--- src/rtl/apu_pulse_sequencer.sv ---
// Note-table sequencer for the pulse channel: plays up to DEPTH {duty, period}
// notes by handshaking each note onto the period/duty ready/valid channels,
// then holding it for a programmable number of cycles.
module apu_pulse_sequencer #(
  parameter int DEPTH   = 8,
  parameter int ADDR_W  = 3,
  parameter int TEMPO_W = 16
) (
  input  logic               clk,
  input  logic               reset,
  input  logic               wr_en,
  input  logic [ADDR_W-1:0]  wr_addr,
  input  logic [12:0]        wr_data,
  input  logic [ADDR_W:0]    len,
  input  logic [TEMPO_W-1:0] tempo,
  input  logic               loop,
  input  logic               start,
  input  logic               stop,
  output logic [10:0]        period_s,
  output logic               period_s_vld,
  input  logic               period_s_rdy,
  output logic [1:0]         duty_s,
  output logic               duty_s_vld,
  input  logic               duty_s_rdy,
  output logic               busy,
  output logic [ADDR_W-1:0]  note_idx,
  output logic               done
);

  localparam logic [ADDR_W:0]    DEPTH_L   = DEPTH[ADDR_W:0];
  localparam logic [TEMPO_W-1:0] TEMPO_ONE = {{(TEMPO_W-1){1'b0}}, 1'b1};

  // S_LOAD is the entry cycle of SEND: the table is read and vld is raised
  // on the following edge.
  typedef enum logic [1:0] {S_IDLE, S_LOAD, S_SEND, S_HOLD} state_t;

  state_t             state, state_n;
  logic [12:0]        table_q [DEPTH];
  logic [ADDR_W:0]    len_q, len_n;
  logic [TEMPO_W-1:0] tempo_q, tempo_n;
  logic [TEMPO_W-1:0] cnt_q, cnt_n;
  logic               loop_q, loop_n;
  logic               abort_q, abort_n;
  logic [ADDR_W-1:0]  idx_n;
  logic [10:0]        period_n;
  logic [1:0]         duty_n;
  logic               p_vld_n, d_vld_n, done_n;
  logic               p_fin, d_fin, last_note;

  assign busy      = (state != S_IDLE);
  assign p_fin     = !period_s_vld || period_s_rdy;
  assign d_fin     = !duty_s_vld || duty_s_rdy;
  assign last_note = ({1'b0, note_idx} == (len_q - 1'b1));

  // Note table storage, host writable at any time
  always_ff @(posedge clk) begin
    if (reset) begin
      for (int unsigned i = 0; i < DEPTH; i++) table_q[i] <= '0;
    end else if (wr_en) begin
      table_q[wr_addr] <= wr_data;
    end
  end

  // State and datapath registers
  always_ff @(posedge clk) begin
    if (reset) begin
      state        <= S_IDLE;
      len_q        <= '0;
      tempo_q      <= '0;
      loop_q       <= 1'b0;
      cnt_q        <= '0;
      abort_q      <= 1'b0;
      note_idx     <= '0;
      period_s     <= '0;
      duty_s       <= '0;
      period_s_vld <= 1'b0;
      duty_s_vld   <= 1'b0;
      done         <= 1'b0;
    end else begin
      state        <= state_n;
      len_q        <= len_n;
      tempo_q      <= tempo_n;
      loop_q       <= loop_n;
      cnt_q        <= cnt_n;
      abort_q      <= abort_n;
      note_idx     <= idx_n;
      period_s     <= period_n;
      duty_s       <= duty_n;
      period_s_vld <= p_vld_n;
      duty_s_vld   <= d_vld_n;
      done         <= done_n;
    end
  end

  // Next-state and datapath update
  always_comb begin
    state_n  = state;
    len_n    = len_q;
    tempo_n  = tempo_q;
    loop_n   = loop_q;
    cnt_n    = cnt_q;
    abort_n  = abort_q;
    idx_n    = note_idx;
    period_n = period_s;
    duty_n   = duty_s;
    p_vld_n  = period_s_vld;
    d_vld_n  = duty_s_vld;
    done_n   = 1'b0;
    unique case (state)
      S_IDLE: begin
        abort_n = 1'b0;
        if (start && !stop && (len != '0)) begin
          len_n   = (len > DEPTH_L) ? DEPTH_L : len;
          tempo_n = (tempo == '0) ? TEMPO_ONE : tempo;
          loop_n  = loop;
          idx_n   = '0;
          state_n = S_LOAD;
        end
      end
      S_LOAD: begin
        // Nothing is on the wires yet, so a stop here can leave at once.
        if (stop) begin
          state_n = S_IDLE;
        end else begin
          period_n = table_q[note_idx][10:0];
          duty_n   = table_q[note_idx][12:11];
          p_vld_n  = 1'b1;
          d_vld_n  = 1'b1;
          state_n  = S_SEND;
        end
      end
      S_SEND: begin
        if (period_s_vld && period_s_rdy) p_vld_n = 1'b0;
        if (duty_s_vld && duty_s_rdy)     d_vld_n = 1'b0;
        if (p_fin && d_fin) begin
          cnt_n   = tempo_q;
          state_n = (abort_q || stop) ? S_IDLE : S_HOLD;
        end else if (stop) begin
          abort_n = 1'b1;
        end
      end
      S_HOLD: begin
        if (stop) begin
          cnt_n   = '0;
          state_n = S_IDLE;
        end else if (cnt_q <= TEMPO_ONE) begin
          cnt_n = '0;
          if (!last_note) begin
            idx_n   = note_idx + 1'b1;
            state_n = S_LOAD;
          end else if (loop_q) begin
            idx_n   = '0;
            state_n = S_LOAD;
          end else begin
            done_n  = 1'b1;
            state_n = S_IDLE;
          end
        end else begin
          cnt_n = cnt_q - 1'b1;
        end
      end
      default: state_n = S_IDLE;
    endcase
  end

endmodule

--- config.mk ---
export PLATFORM = asap7
export DESIGN_NAME = apu_pulse_sequencer
export DESIGN_NICKNAME = d
export VERILOG_FILES = /design/src/rtl/apu_pulse_sequencer.sv
export SDC_FILE = /design/constraint.sdc
export NUM_CORES = 1
export LEC_CHECK = 0
export BUFFER_PORTS_ARGS = -buffer_cell BUFx2_ASAP7_75t_R
export CELL_PAD_IN_SITES_DETAIL_PLACEMENT = 1
export CELL_PAD_IN_SITES_GLOBAL_PLACEMENT = 2
export CORE_MARGIN = 2.5
export CORE_UTILIZATION = 41
export CORNER = BC
export CTS_BUF_LIST = BUFx2_ASAP7_75t_R BUFx4_ASAP7_75t_R BUFx8_ASAP7_75t_R
export DETAILED_ROUTE_END_ITERATION = 8
export GPL_TIMING_DRIVEN = 0
export PLACE_DENSITY = 0.85
export SETUP_SLACK_MARGIN = 15.0
export SYNTH_ARGS = -nofsm -noshare
export SYNTH_HDL_FRONTEND = slang
export SYNTH_SLANG_ARGS = --single-unit
--- constraint.sdc ---
# times in ps, capacitances in fF
create_clock -name clk -period 245 [get_ports clk]
set_input_delay 36.75 -clock clk [delete_from_list [all_inputs] [get_ports clk]]
set_output_delay 36.75 -clock clk [all_outputs]
set_load 0.5 [all_outputs]
* After elaboration in Yosys (flattened, before gate mapping)
Memories as Yosys holds them, arrays and structs flattened. A register that Yosys moved wholly into a read port is not among the register bits.
Cells that the tools add are included.
** Operators by class
- $add $sub $neg :: 3
- $lt $le $gt $ge :: 2
- Eq/ne operators :: 15
- Muxes and demuxes :: 38
- Bitwise logic cells :: 4
- Reduce and logical (&&, ||, !) cells :: 29
** Operators by type and width (count)
- two-way mux 16 bit :: 4
- one-hot mux 16 bit (2 select lines) :: 1
- two-way mux 3 bit :: 6
- != test 2 bit (second input constant) :: 9
- less-or-equal comparator 16 x 1 -> 1 bit (second input constant) :: 1
- zero test 16 bit :: 1
- subtractor 16 x 1 -> 16 bit (second input constant) :: 1
- two-way mux 1 bit :: 14
- two-way mux 13 bit :: 1
- OR reduction 13 bit :: 1
- two-way mux 2 bit :: 6
- AND reduction 3 bit :: 4
- nonzero test 2 bit :: 5
- one-hot mux 2 bit (4 select lines) :: 1
- != test 3 bit (second input constant) :: 2
- one-hot mux 1 bit (2 select lines) :: 3
- one-hot mux 3 bit (2 select lines) :: 1
- AND reduction 2 bit :: 3
- logical AND 1 bit :: 5
- AND reduction 5 bit :: 1
- OR reduction 5 bit :: 1
- equality test 2 bit (second input constant) :: 2
- equality test 3 x 4 -> 1 bit :: 1
- greater-than comparator 4 bit (second input constant) :: 1
- 9 further kinds :: 16
** Storage, ports and cells
- Register bits :: 46
- Memory bits (writable) :: 104
- Logic and storage cells :: 102
- Memories :: 1
** Memory list
- table_q :: words 8, width 13, rd ports 1, clocked after Yosys merged registers in 1, write ports 8, RTL line 38 : logic [12:0] table_q [DEPTH];

* Longest topological paths before layout
Gate-level depths: netlist of run 1.
- Depth in word-level cells :: 6
- Mapped depth :: 7
- Gate-level depth less buffers :: 6

* Least setup slack after synthesis of run 1
No wires, ideal clock.
- Path kind :: flip-flop to flip-flop
- From :: register cnt_q[1]
- To :: register cnt_q[15]
- Setup time :: 10.1 ps
- Arrival time :: 192.3 ps
- Required time :: 234.9 ps
- Slack :: 42.6 ps
- Cell stages (with the launch flop) :: 7
- Path buffers :: 0
- Cells stage by stage :: DFFHQNx1 AND4x2 AND4x2 AND4x1 NAND2x1 AO21x1 AO33x2
** Between the ends
- Longest elaborated chain between the ends :: 4
- Elaborated cells on any way between the ends :: 5
- Classes of those cells :: add/sub: 1; order compare: 1; mux: 3
** RTL lines
- start, declared :: RTL line 41 : logic [TEMPO_W-1:0] cnt_q, cnt_n;
- start signal, assigned :: RTL line 84 : cnt_q <= cnt_n;
- subtractor 16 x 1 -> 16 bit / less-or-equal comparator 16 x 1 -> 1 bit (equally long branches) :: RTL line 159, 146
- two-way mux 16 bit * :: RTL line 146 : end else if (cnt_q <= TEMPO_ONE) begin
- two-way mux 16 bit * :: RTL line 143 : if (stop) begin
- one-hot mux 16 bit (2 select lines) * :: RTL line 109 : unique case (state)
Every way passes the cells marked *; elsewhere a longest branch is shown, timed or not.
A chain may end at the register's enable or synchronous reset.

* Worst setup path after layout of run 1
- From :: register cnt_q[8]
- To :: register cnt_q[12]
Same word-level chain as after synthesis.

==> results of run 1 <==
## synth_stat cells, types with 4 or more instances
| cell type | instances | area [µm²] |
|---|---|---|
| AND2x2 | 55 | 4.81 |
| AND3x1 | 28 | 2.45 |
| AND4x1 | 5 | 0.510 |
| AND4x2 | 4 | 0.467 |
| AO21x1 | 121 | 10.6 |
| AO22x1 | 6 | 0.787 |
| AO32x1 | 10 | 1.17 |
| AOI21x1 | 7 | 0.816 |
| BUFx2 | 56 | 4.08 |
| BUFx3 | 11 | 0.962 |
| DFFHQNx1 | 163 | 47.5 |
| INVx1 | 150 | 6.56 |
| NAND2x1 | 42 | 3.67 |
| NOR2x1 | 9 | 0.787 |
| OA211x2 | 49 | 5.72 |
| OA21x2 | 75 | 7.65 |
| OAI21x1 | 53 | 6.18 |
| OAI22x1 | 6 | 0.875 |
| OR2x2 | 6 | 0.525 |
| OR3x1 | 86 | 7.52 |
| OR4x1 | 5 | 0.510 |
## layer usage
metal  track usage  routed length, µm
M3           0.156               1520
M6               0                  0
M5          0.0134                 47
M2           0.191               1360
M4          0.0218                271
M7               0                  0
## flip-flops by register name, indices dropped and copies added (netlist names), 2 cells and up
| name | flops |
|---|---|
| len_q | 4 |
| period_s | 11 |
| tempo_q | 16 |
| state | 2 |
| cnt_q | 16 |
| table_q | 104 |
| note_idx | 3 |
| duty_s | 2 |
## cell families after synthesis
kind of cell              after synthesis  synth area share
AOI/OAI and AO/OA                     337             0.301
xor gates and xnor gates                2           0.00273
buffers and inverters                 220             0.101
DFF                                   163             0.405
and+or+nand+nor                       247             0.190
## power by group through the flow
stage                     clock (mW)  combinational [mW]  sequential, mW
after floorplan                    0               0.318            1.13
after global placement             0               0.398            1.13
after detailed placement           0               0.399            1.13
after CTS                      0.776               0.408            1.10
after global routing           0.805               0.428            1.10
final                          0.768               0.409            1.10
## path summary, 6_finish.rpt
path,to,startpoint,slack [ps]
min reg2reg,table_q[0][11],table_q[0][11],46
max reg2reg,cnt_q[12],cnt_q[8],21
min,table_q[7][3],wr_data[3],3
max,cnt_q[12],cnt_q[8],21
## critical path: cells and delay by family (launching register included)
kind                   cells  cell delay [ps]
flip-flops                 1               52
AO/OA/AOI/OAI              2               34
AND/OR/NAND/NOR            4              101
buffers and inverters      1               28
## per-stage QoR
stage | total power, mW | instances | setup WS, ps | area, µm² | util
4_1_cts | 2.28 | 1207 | 10.6 | 131 | 0.474
3_3_place_gp | 1.53 | 1154 | 5.42 | 126 | 0.452
3_5_place_dp | 1.53 | 1154 | 6.05 | 126 | 0.452
6_report | 2.27 | 1212 | 21.3 | 132 | 0.475
5_1_grt | 2.33 | 1212 | 14.3 | 132 | 0.475
2_1_floorplan | 1.44 | 969 | 42.6 | 117 | -
## final cells by class
cell class                 count  area [µm²]
clock inverter                11       0.991
sequential                   163        47.6
tap                          122        3.56
timing repair buffer          90        6.58
clock buffer                  20        3.22
inverter                     151        6.66
buffer                        69        5.38
multi-input combinational    586        58.0
fill                        1912         146
## what timing repair did
action | CTS | global route
pin swaps | 0 | 0
hold buffers | 21 | 5
endpoints found under the setup margin | 2 | 2
endpoints found under the hold margin | 21 | 9
gates resized for setup | 4 | 6
setup buffers | 1 | 0
==> impl_metrics.tcl, run 1 <==
set metrics [dict create \
    hold_class "input port to flip-flop" \
    drive_gt1_frac 0.361 \
    cts_root_buf "BUFx4" \
    first_global_vias 8079 \
    grt_max_degree 17 \
    layout_commonest_cell "DFFHQNx1" \
    clk_pin_slew_ps 16 \
    synth_cells 969 \
    finClkSkew_ps 5.02 \
    hold_violations 0 \
    n_antenna_cell 0 \
    switchingPower_mw 0.653 \
    synth_nets 1013 \
    start_kind "flip-flop" \
    netlist_area_um2 117 \
    clock_sinks 163 \
    worst_pin_slew_ps 67.4 \
    ys_seq_elements 163 \
    seq_area_frac_synth 0.405 \
    fin_crit_sh 0.913 \
    routed_wl_um 3200 \
    yosys_warnings 1 \
    worstSetupPathType "flip-flop to flip-flop" \
    pwr-share-clk 0.338 \
    p_int_mw 1.62 \
    worstPathRequired_ps 301 \
    synthFlopType "DFFHQNx1" \
    cp_max_fo 10 \
    grt.total_usage 0.0790 \
    vias 8900 \
    maxCapViolations 0 \
    placementRows 61 \
    p_leak_nw 89.5 \
    slew_headroom 0.789 \
    die-area_um2 481 \
    pwr_density_cell_mw_per_mm2 17200 \
    postSynthAreaPerCell_um2 0.121 \
    cts_tree "done" \
    clock_latency_ps 61 \
    slew_viol_final 0 \
    wl_per_cell_um 2.64 \
    ir_worst_vdd_mv 4.62 \
    min_path_cells 2 \
    place_congestion 0.546 \
    h-tree-depth 4 \
    die_h_um 21.9 \
    layout_common_cells "DFFHQNx1 (161), INVx1 (148), BUFx2 (144), AO21x1 (121), OR3x1 (86)" \
    drt-initial-drc-count 185 \
    coreArea_um2 277 \
    die_w_um 21.9 \
    drt-pass1-iter-count 4 \
    finalSetupViolCount 0 \
    cp-end-kind "flip-flop" \
    swShare 0.287 \
    initial_core_util 0.423 \
    pin_count 64 \
    holdWs_ps 3.31 \
    cpPeakStageDelay_ps 52 \
    crit_chain "AND4x1 -> AND4x2 -> NOR2x1 -> BUFx3 -> AO32x1 -> NAND2x1 -> AOI21x1" \
    detail-route-antenna-nets 0 \
    ys_async_sr_fraction 0 \
    fmax_mhz 4470 \
    place_hpwl_um 2330 \
    period_needed_ps 224 \
    reg2reg_depth 7 \
    cts_max_path_buffers 2 \
    seq_power_share 0.482 \
    cts_made_buffers 17 \
    rsz0062_at_grt "true" \
    overflow 0 \
    area_growth_pct 12.4 \
    combPwrFrac 0.180 \
    nNetsFinal 1122 \
    post_drt_via_cell_ratio 7.34 \
    drc_errors 0 \
    cpMaxStageDelayCell "DFFHQNx1" \
    outcome "completed" \
    portBuffers 63 \
    finalSetupTns_ps 0 \
    cp_data_arrival_time_ps 280 \
    grt_pass1_wl_um 4740 \
    synth_cell_type_count 35 \
]
Note: power is estimated with default switching activity, not from simulation.
==> run 2, diff against run 1 <==
--- a/config.mk
+++ b/config.mk
@@ -14,7 +14,7 @@
 export CTS_BUF_LIST = BUFx2_ASAP7_75t_R BUFx4_ASAP7_75t_R BUFx8_ASAP7_75t_R
 export DETAILED_ROUTE_END_ITERATION = 8
 export GPL_TIMING_DRIVEN = 0
-export PLACE_DENSITY = 0.85
+export PLACE_DENSITY = 0.81
 export SETUP_SLACK_MARGIN = 15.0
 export SYNTH_ARGS = -nofsm -noshare
 export SYNTH_HDL_FRONTEND = slang
==> run 2 against run 1 <==
Compared with the run above: cell area fell by 0.51%; via count rose by 0.18%; combinational power barely moved; routed wire length rose by 1.8%; worst setup slack got worse by 0.48 ps; sequential share of layout area rose by 0.18 points; utilization fell by 0.24 points; clock power fell by 6.5%; hold slack improved by 0.23 ps; global-route usage rose by 0.19 points.
==> impl_metrics.tcl, run 2 (synthesis results as in run 1) <==
set metrics [dict create \
    outcome "completed" \
    routed_wl_um 3260 \
    portBuffers 63 \
    cts_max_path_buffers 2 \
    clk_pin_slew_ps 14 \
    grt.total_usage 0.0808 \
    placementRows 61 \
    die-area_um2 481 \
    finClkSkew_ps 4.99 \
    worstSetupPathType "flip-flop to output pin" \
    finalSetupTns_ps 0 \
    cp-end-kind "output pin" \
    finalSetupViolCount 0 \
    die_h_um 21.9 \
    overflow 0 \
    cts_made_buffers 17 \
    final_util 0.473 \
    largest_reg_flops 104 \
    post_drt_via_cell_ratio 7.39 \
    layout_common_cells "DFFHQNx1 (161), INVx1 (148), BUFx2 (141), AO21x1 (121), OR3x1 (86)" \
    slew_headroom 0.778 \
    clock_latency_ps 61 \
    crit_chain "INVx3 -> BUFx3 -> BUFx3 -> BUFx2" \
    p_leak_nw 88.9 \
    slew_viol_final 0 \
    detail-route-antenna-nets 0 \
    maxCapViolations 0 \
    place_congestion 0.552 \
    cp_data_arrival_time_ps 187 \
    cpPeakStageDelay_ps 49 \
    cts_tree "done" \
    grt_max_degree 17 \
    coreArea_um2 277 \
    vias 8916 \
    die_w_um 21.9 \
    place_hpwl_um 2390 \
    wl_per_cell_um 2.70 \
    register_area_um2 47.6 \
    worstPathRequired_ps 208 \
    cts_root_buf "BUFx4" \
    start_kind "flip-flop" \
    drive_gt1_frac 0.358 \
    grt_pass1_wl_um 4830 \
    fmax_mhz 4460 \
    cpMaxStageDelayCell "DFFHQNx2" \
    pin_count 64 \
    layout_commonest_cell "DFFHQNx1" \
    fin_crit_sh 0.915 \
    crit_top_cell "BUFx3" \
    pwr_density_cell_mw_per_mm2 17000 \
    ir_worst_vdd_mv 4.44 \
    first_global_vias 8205 \
    initial_core_util 0.423 \
    rsz0062_at_grt "true" \
    largest_registers "table_q (104), cnt_q (16), tempo_q (16)" \
    h-tree-depth 4 \
    nNetsFinal 1119 \
    hold_violations 0 \
    n_antenna_cell 0 \
    top_register "table_q" \
    clock_sinks 163 \
    hold_class "input port to flip-flop" \
    cp_max_fo 10 \
    nFillCells 1942 \
    drt-initial-drc-count 214 \
    multi_input_area_um2 58.0 \
    worst_pin_slew_ps 71.0 \
    drt-pass1-iter-count 4 \
    area_growth_pct 11.8 \
    period_needed_ps 224 \
    drc_errors 0 \
]
run 2: final timing paths:
| check | start | endpoint | depth (start not counted) | slack, ps |
|---|---|---|---|---|
| setup / recovery | note_idx[1] | note_idx[1] | 4 | 21 |
| hold / removal | len[2] | len_q[2] | 3 | 4 |
| setup reg to reg | note_idx[0] | duty_s[1] | 7 | 22 |
| hold reg to reg | table_q[2][4] | table_q[2][4] | 2 | 46 |
run 2: metrics by stage:
step	power, mW	setup slack [ps]	cells	hold WS [ps]	area, µm²
floorplan	1.44	42.6	969	40.3	117
global placement	1.53	5.22	1154	45.7	126
detailed placement	1.53	5.28	1154	46.0	126
CTS	2.23	16.5	1203	0.0124	131
global route	2.28	12.3	1207	0.219	131
finish	2.23	20.8	1207	3.54	131
run 2: area by class of cell:
type | instances | area share
clock inverter | 10 | 0.00589
buffer | 69 | 0.0405
timing repair buffer | 87 | 0.0484
multi-input combinational | 586 | 0.442
sequential | 163 | 0.362
inverter | 151 | 0.0508
tap | 122 | 0.0271
clock buffer | 19 | 0.0232
run 2: repair_timing:
action | CTS | global route
hold endpoints to repair | 19 | 8
setup buffers | 1 | 0
endpoints found under the setup margin | 2 | 2
resized for setup | 6 | 2
hold buffers | 19 | 4
cloned | 0 | 0
run 2: critical path: cells and delay by family (launching register included):
kind / cells / cell delay (ps)
buffers and inverters: 4 / 73
DFF: 1 / 49
run 2: power breakdown:
| group | internal (mW) | switching [mW] | leakage, nW |
|---|---|---|---|
| logic | 0.189 | 0.221 | 58.9 |
| clock network | 0.337 | 0.381 | 3.14 |
| registers | 1.07 | 0.0294 | 26.9 |
| total | 1.59 | 0.632 | 88.9 |
run 2: layer usage:
layer	wire [µm]	part of all wire	vias up	GRT usage
M4	237	0.073	48	0.0228
M6	0	0	0	0
M3	1560	0.48	345	0.162
M7	0	0	-	0
M2	1400	0.43	5018	0.191
M5	60	0.018	0	0.0159
M1	-	-	3505	-
==> run 3, diff against run 2 <==
--- a/config.mk
+++ b/config.mk
@@ -5,6 +5,7 @@
 export SDC_FILE = /design/constraint.sdc
 export NUM_CORES = 1
 export LEC_CHECK = 0
+export ABC_AREA = 1
 export BUFFER_PORTS_ARGS = -buffer_cell BUFx2_ASAP7_75t_R
 export CELL_PAD_IN_SITES_DETAIL_PLACEMENT = 1
 export CELL_PAD_IN_SITES_GLOBAL_PLACEMENT = 2
@@ -14,7 +15,7 @@
 export CTS_BUF_LIST = BUFx2_ASAP7_75t_R BUFx4_ASAP7_75t_R BUFx8_ASAP7_75t_R
 export DETAILED_ROUTE_END_ITERATION = 8
 export GPL_TIMING_DRIVEN = 0
-export PLACE_DENSITY = 0.81
+export PLACE_DENSITY = 0.8
 export SETUP_SLACK_MARGIN = 15.0
 export SYNTH_ARGS = -nofsm -noshare
 export SYNTH_HDL_FRONTEND = slang
==> run 3 against run 2 <==
Compared with the run above: global-route usage is 1.0 points lower; sequential cell count is the same; total power grew 16%; combinational power grew 43%; cell area barely moved; first-iteration DRC count is 41% lower; critical endpoint is now note_idx[0].
==> impl_metrics.tcl, run 3 <==
set metrics [dict create \
    maxCapViolations 0 \
    multi_input_area_um2 55.3 \
    die_h_um 21.7 \
    cts_max_path_buffers 2 \
    synth_cell_type_count 34 \
    yosys-top-cells-count "DFFHQNx1 (163), INVx1 (159), AO22x1 (105), NAND2x1 (74), AO21x1 (72)" \
    final_util 0.478 \
    portBuffers 63 \
    drt-initial-drc-count 126 \
    clock_sinks 163 \
    hold_violations 0 \
    timing.rr.start "state[0]" \
    top_register "table_q" \
    layout_commonest_cell "DFFHQNx1" \
    yosys-top-cells-area "DFFHQNx1 (41%), AO22x1 (12%), INVx1 (6.1%), NAND2x1 (5.6%), AO21x1 (5.5%)" \
    outcome "completed" \
    finalSetupTns_ps 0 \
    cp.buffers_inverters 3 \
    cpPeakStageDelay_ps 44 \
    detail-route-antenna-nets 0 \
    post_drt_via_cell_ratio 7.02 \
    worstSetupPathType "flip-flop to output pin" \
    largest_registers "table_q (104), cnt_q (16), tempo_q (16)" \
    wl_per_cell_um 2.44 \
    cts_made_buffers 17 \
    synth_cells 890 \
    finalPower_mw 2.57 \
    grt_pass1_wl_um 4230 \
    n_antenna_cell 0 \
    crit_top_cell "BUFx2" \
    hold_class "input port to flip-flop" \
    first_global_vias 7740 \
    cts_root_buf "BUFx4" \
    pwr_density_cell_mw_per_mm2 19600 \
    cts_setup_buffers 0 \
    yosys_warnings 1 \
    place_hpwl_um 2070 \
    rrSetupSlack_ps 31 \
    overflow 0 \
    place_congestion 0.536 \
    crit_start "note_idx[0]" \
    grt_max_degree 20 \
    crit_family "buffers and inverters" \
    placementRows 61 \
    postSynthAreaPerCell_um2 0.129 \
    fin_crit_sh 0.900 \
    ys_seq_elements 163 \
    start_kind "flip-flop" \
    cpMaxStageDelayCell "DFFHQNx1" \
    layout_common_cells "DFFHQNx1 (163), INVx1 (159), BUFx2 (132), AO22x1 (105), NAND2x1 (74)" \
    p_leak_nw 80.0 \
    ir_worst_vdd_mv 8.44 \
    fmax_mhz 4530 \
    rsz0062_at_grt "false" \
    cts_tree "done" \
    nNetsFinal 1047 \
    yosysMostFrequentCell "DFFHQNx1" \
    finalSetupViolCount 0 \
    crit_chain "INVx1 -> BUFx2 -> BUFx2" \
    ys_async_sr_fraction 0 \
    worst_r2r_endpoint "period_s[3]" \
    nFillCells 1812 \
    crit_cells 3 \
    synthFlopType "DFFHQNx1" \
    cp_max_fo 10 \
    seq_area_frac_synth 0.413 \
    netlist_area_um2 115 \
    area_growth_pct 14.2 \
    cp_data_arrival_time_ps 184 \
    drt-pass1-iter-count 5 \
    cp-end-kind "output pin" \
    die-area_um2 473 \
    crit_end "note_idx[0]" \
    synth_nets 934 \
    slew_viol_final 0 \
    period_needed_ps 221 \
    h-tree-depth 4 \
    routed_wl_um 2780 \
    vias 7985 \
    worst_pin_slew_ps 64.9 \
    largest_reg_flops 104 \
    holdWs_ps 4.22 \
    clock_latency_ps 62 \
    reg2reg_depth 7 \
    slew_headroom 0.797 \
    finClkSkew_ps 5.90 \
    synth.top_cell.area_share 0.413 \
    coreArea_um2 275 \
    initial_core_util 0.418 \
    synth_top_area_cell "DFFHQNx1" \
    register_area_um2 47.5 \
    worstPathRequired_ps 208 \
    die_w_um 21.7 \
    grt.total_usage 0.0706 \
    clk_pin_slew_ps 15 \
    pin_count 64 \
    drive_gt1_frac 0.272 \
    drc_errors 0 \
]
run 3: cell type report:
type	instances	share of cell area
Inverter	166	0.0566
Buffer	53	0.0361
Clock inverter	15	0.0218
Timing Repair Buffer	95	0.0528
Clock buffer	17	0.0221
Tap cell	122	0.0271
Multi-Input combinational cell	507	0.421
Sequential cell	163	0.362
run 3: cell families (layout without fill, tap and decap cells):
group,Yosys count,count (layout),synth area share
xor+xnor,3,3,0.00419
flops,163,163,0.413
buf+inv,220,346,0.105
simple gates,164,164,0.136
compound gates,340,340,0.341
run 3: worst min-delay path by stage:
| stage | start | end | slack, ps | cells past startpoint |
|---|---|---|---|---|
| 2_1_floorplan | tempo[0] | tempo_q[0] | 41 | 2 |
| 3_3_place_gp | table_q[6][11] | table_q[6][11] | 43 | 2 |
| 3_5_place_dp | table_q[6][5] | table_q[6][5] | 44 | 2 |
| 4_1_cts | tempo[0] | tempo_q[0] | 0.3 | 4 |
| 5_1_grt | loop | loop_q | 0.5 | 3 |
| 6_report | loop | loop_q | 4 | 3 |
run 3: metal layers:
layer / vias up / wire length, µm / track usage
M6: 0 / 0 / 0
M3: 222 / 1410 / 0.150
M2: 4463 / 1170 / 0.154
M7: - / 0 / 0
M4: 59 / 109 / 0.0161
M1: 3239 / - / -
M5: 2 / 88 / 0.0202
run 3: report_power, final:
group          leakage, nW  internal [mW]  switching, mW  total (mW)
Combinational         49.1          0.249          0.336       0.585
Clock                 4.13          0.369          0.488       0.857
Sequential            26.8           1.09         0.0451        1.13
Total                 80.0           1.70          0.869        2.57
run 3: stage by stage:
stage | instance area [µm²] | setup WS, ps | cells
CTS | 131 | 16.9 | 1136
finish | 131 | 24.4 | 1138
global route | 131 | 15.4 | 1138
detailed placement | 123 | 25.8 | 1075
floorplan | 115 | 55.0 | 890
global placement | 123 | 25.4 | 1075
run 3: repair_timing:
action / in CTS / in global routing
gates resized for setup: 1 / 3
endpoints found under the hold margin: 116 / 2
cloned: 0 / 0
endpoints found under the setup margin: 2 / 1
hold buffers: 30 / 2
run 3: worst min-delay path, stage by stage:
cell and delay [ps]:
BUFx2 11, BUFx2 13, OA21x2 16
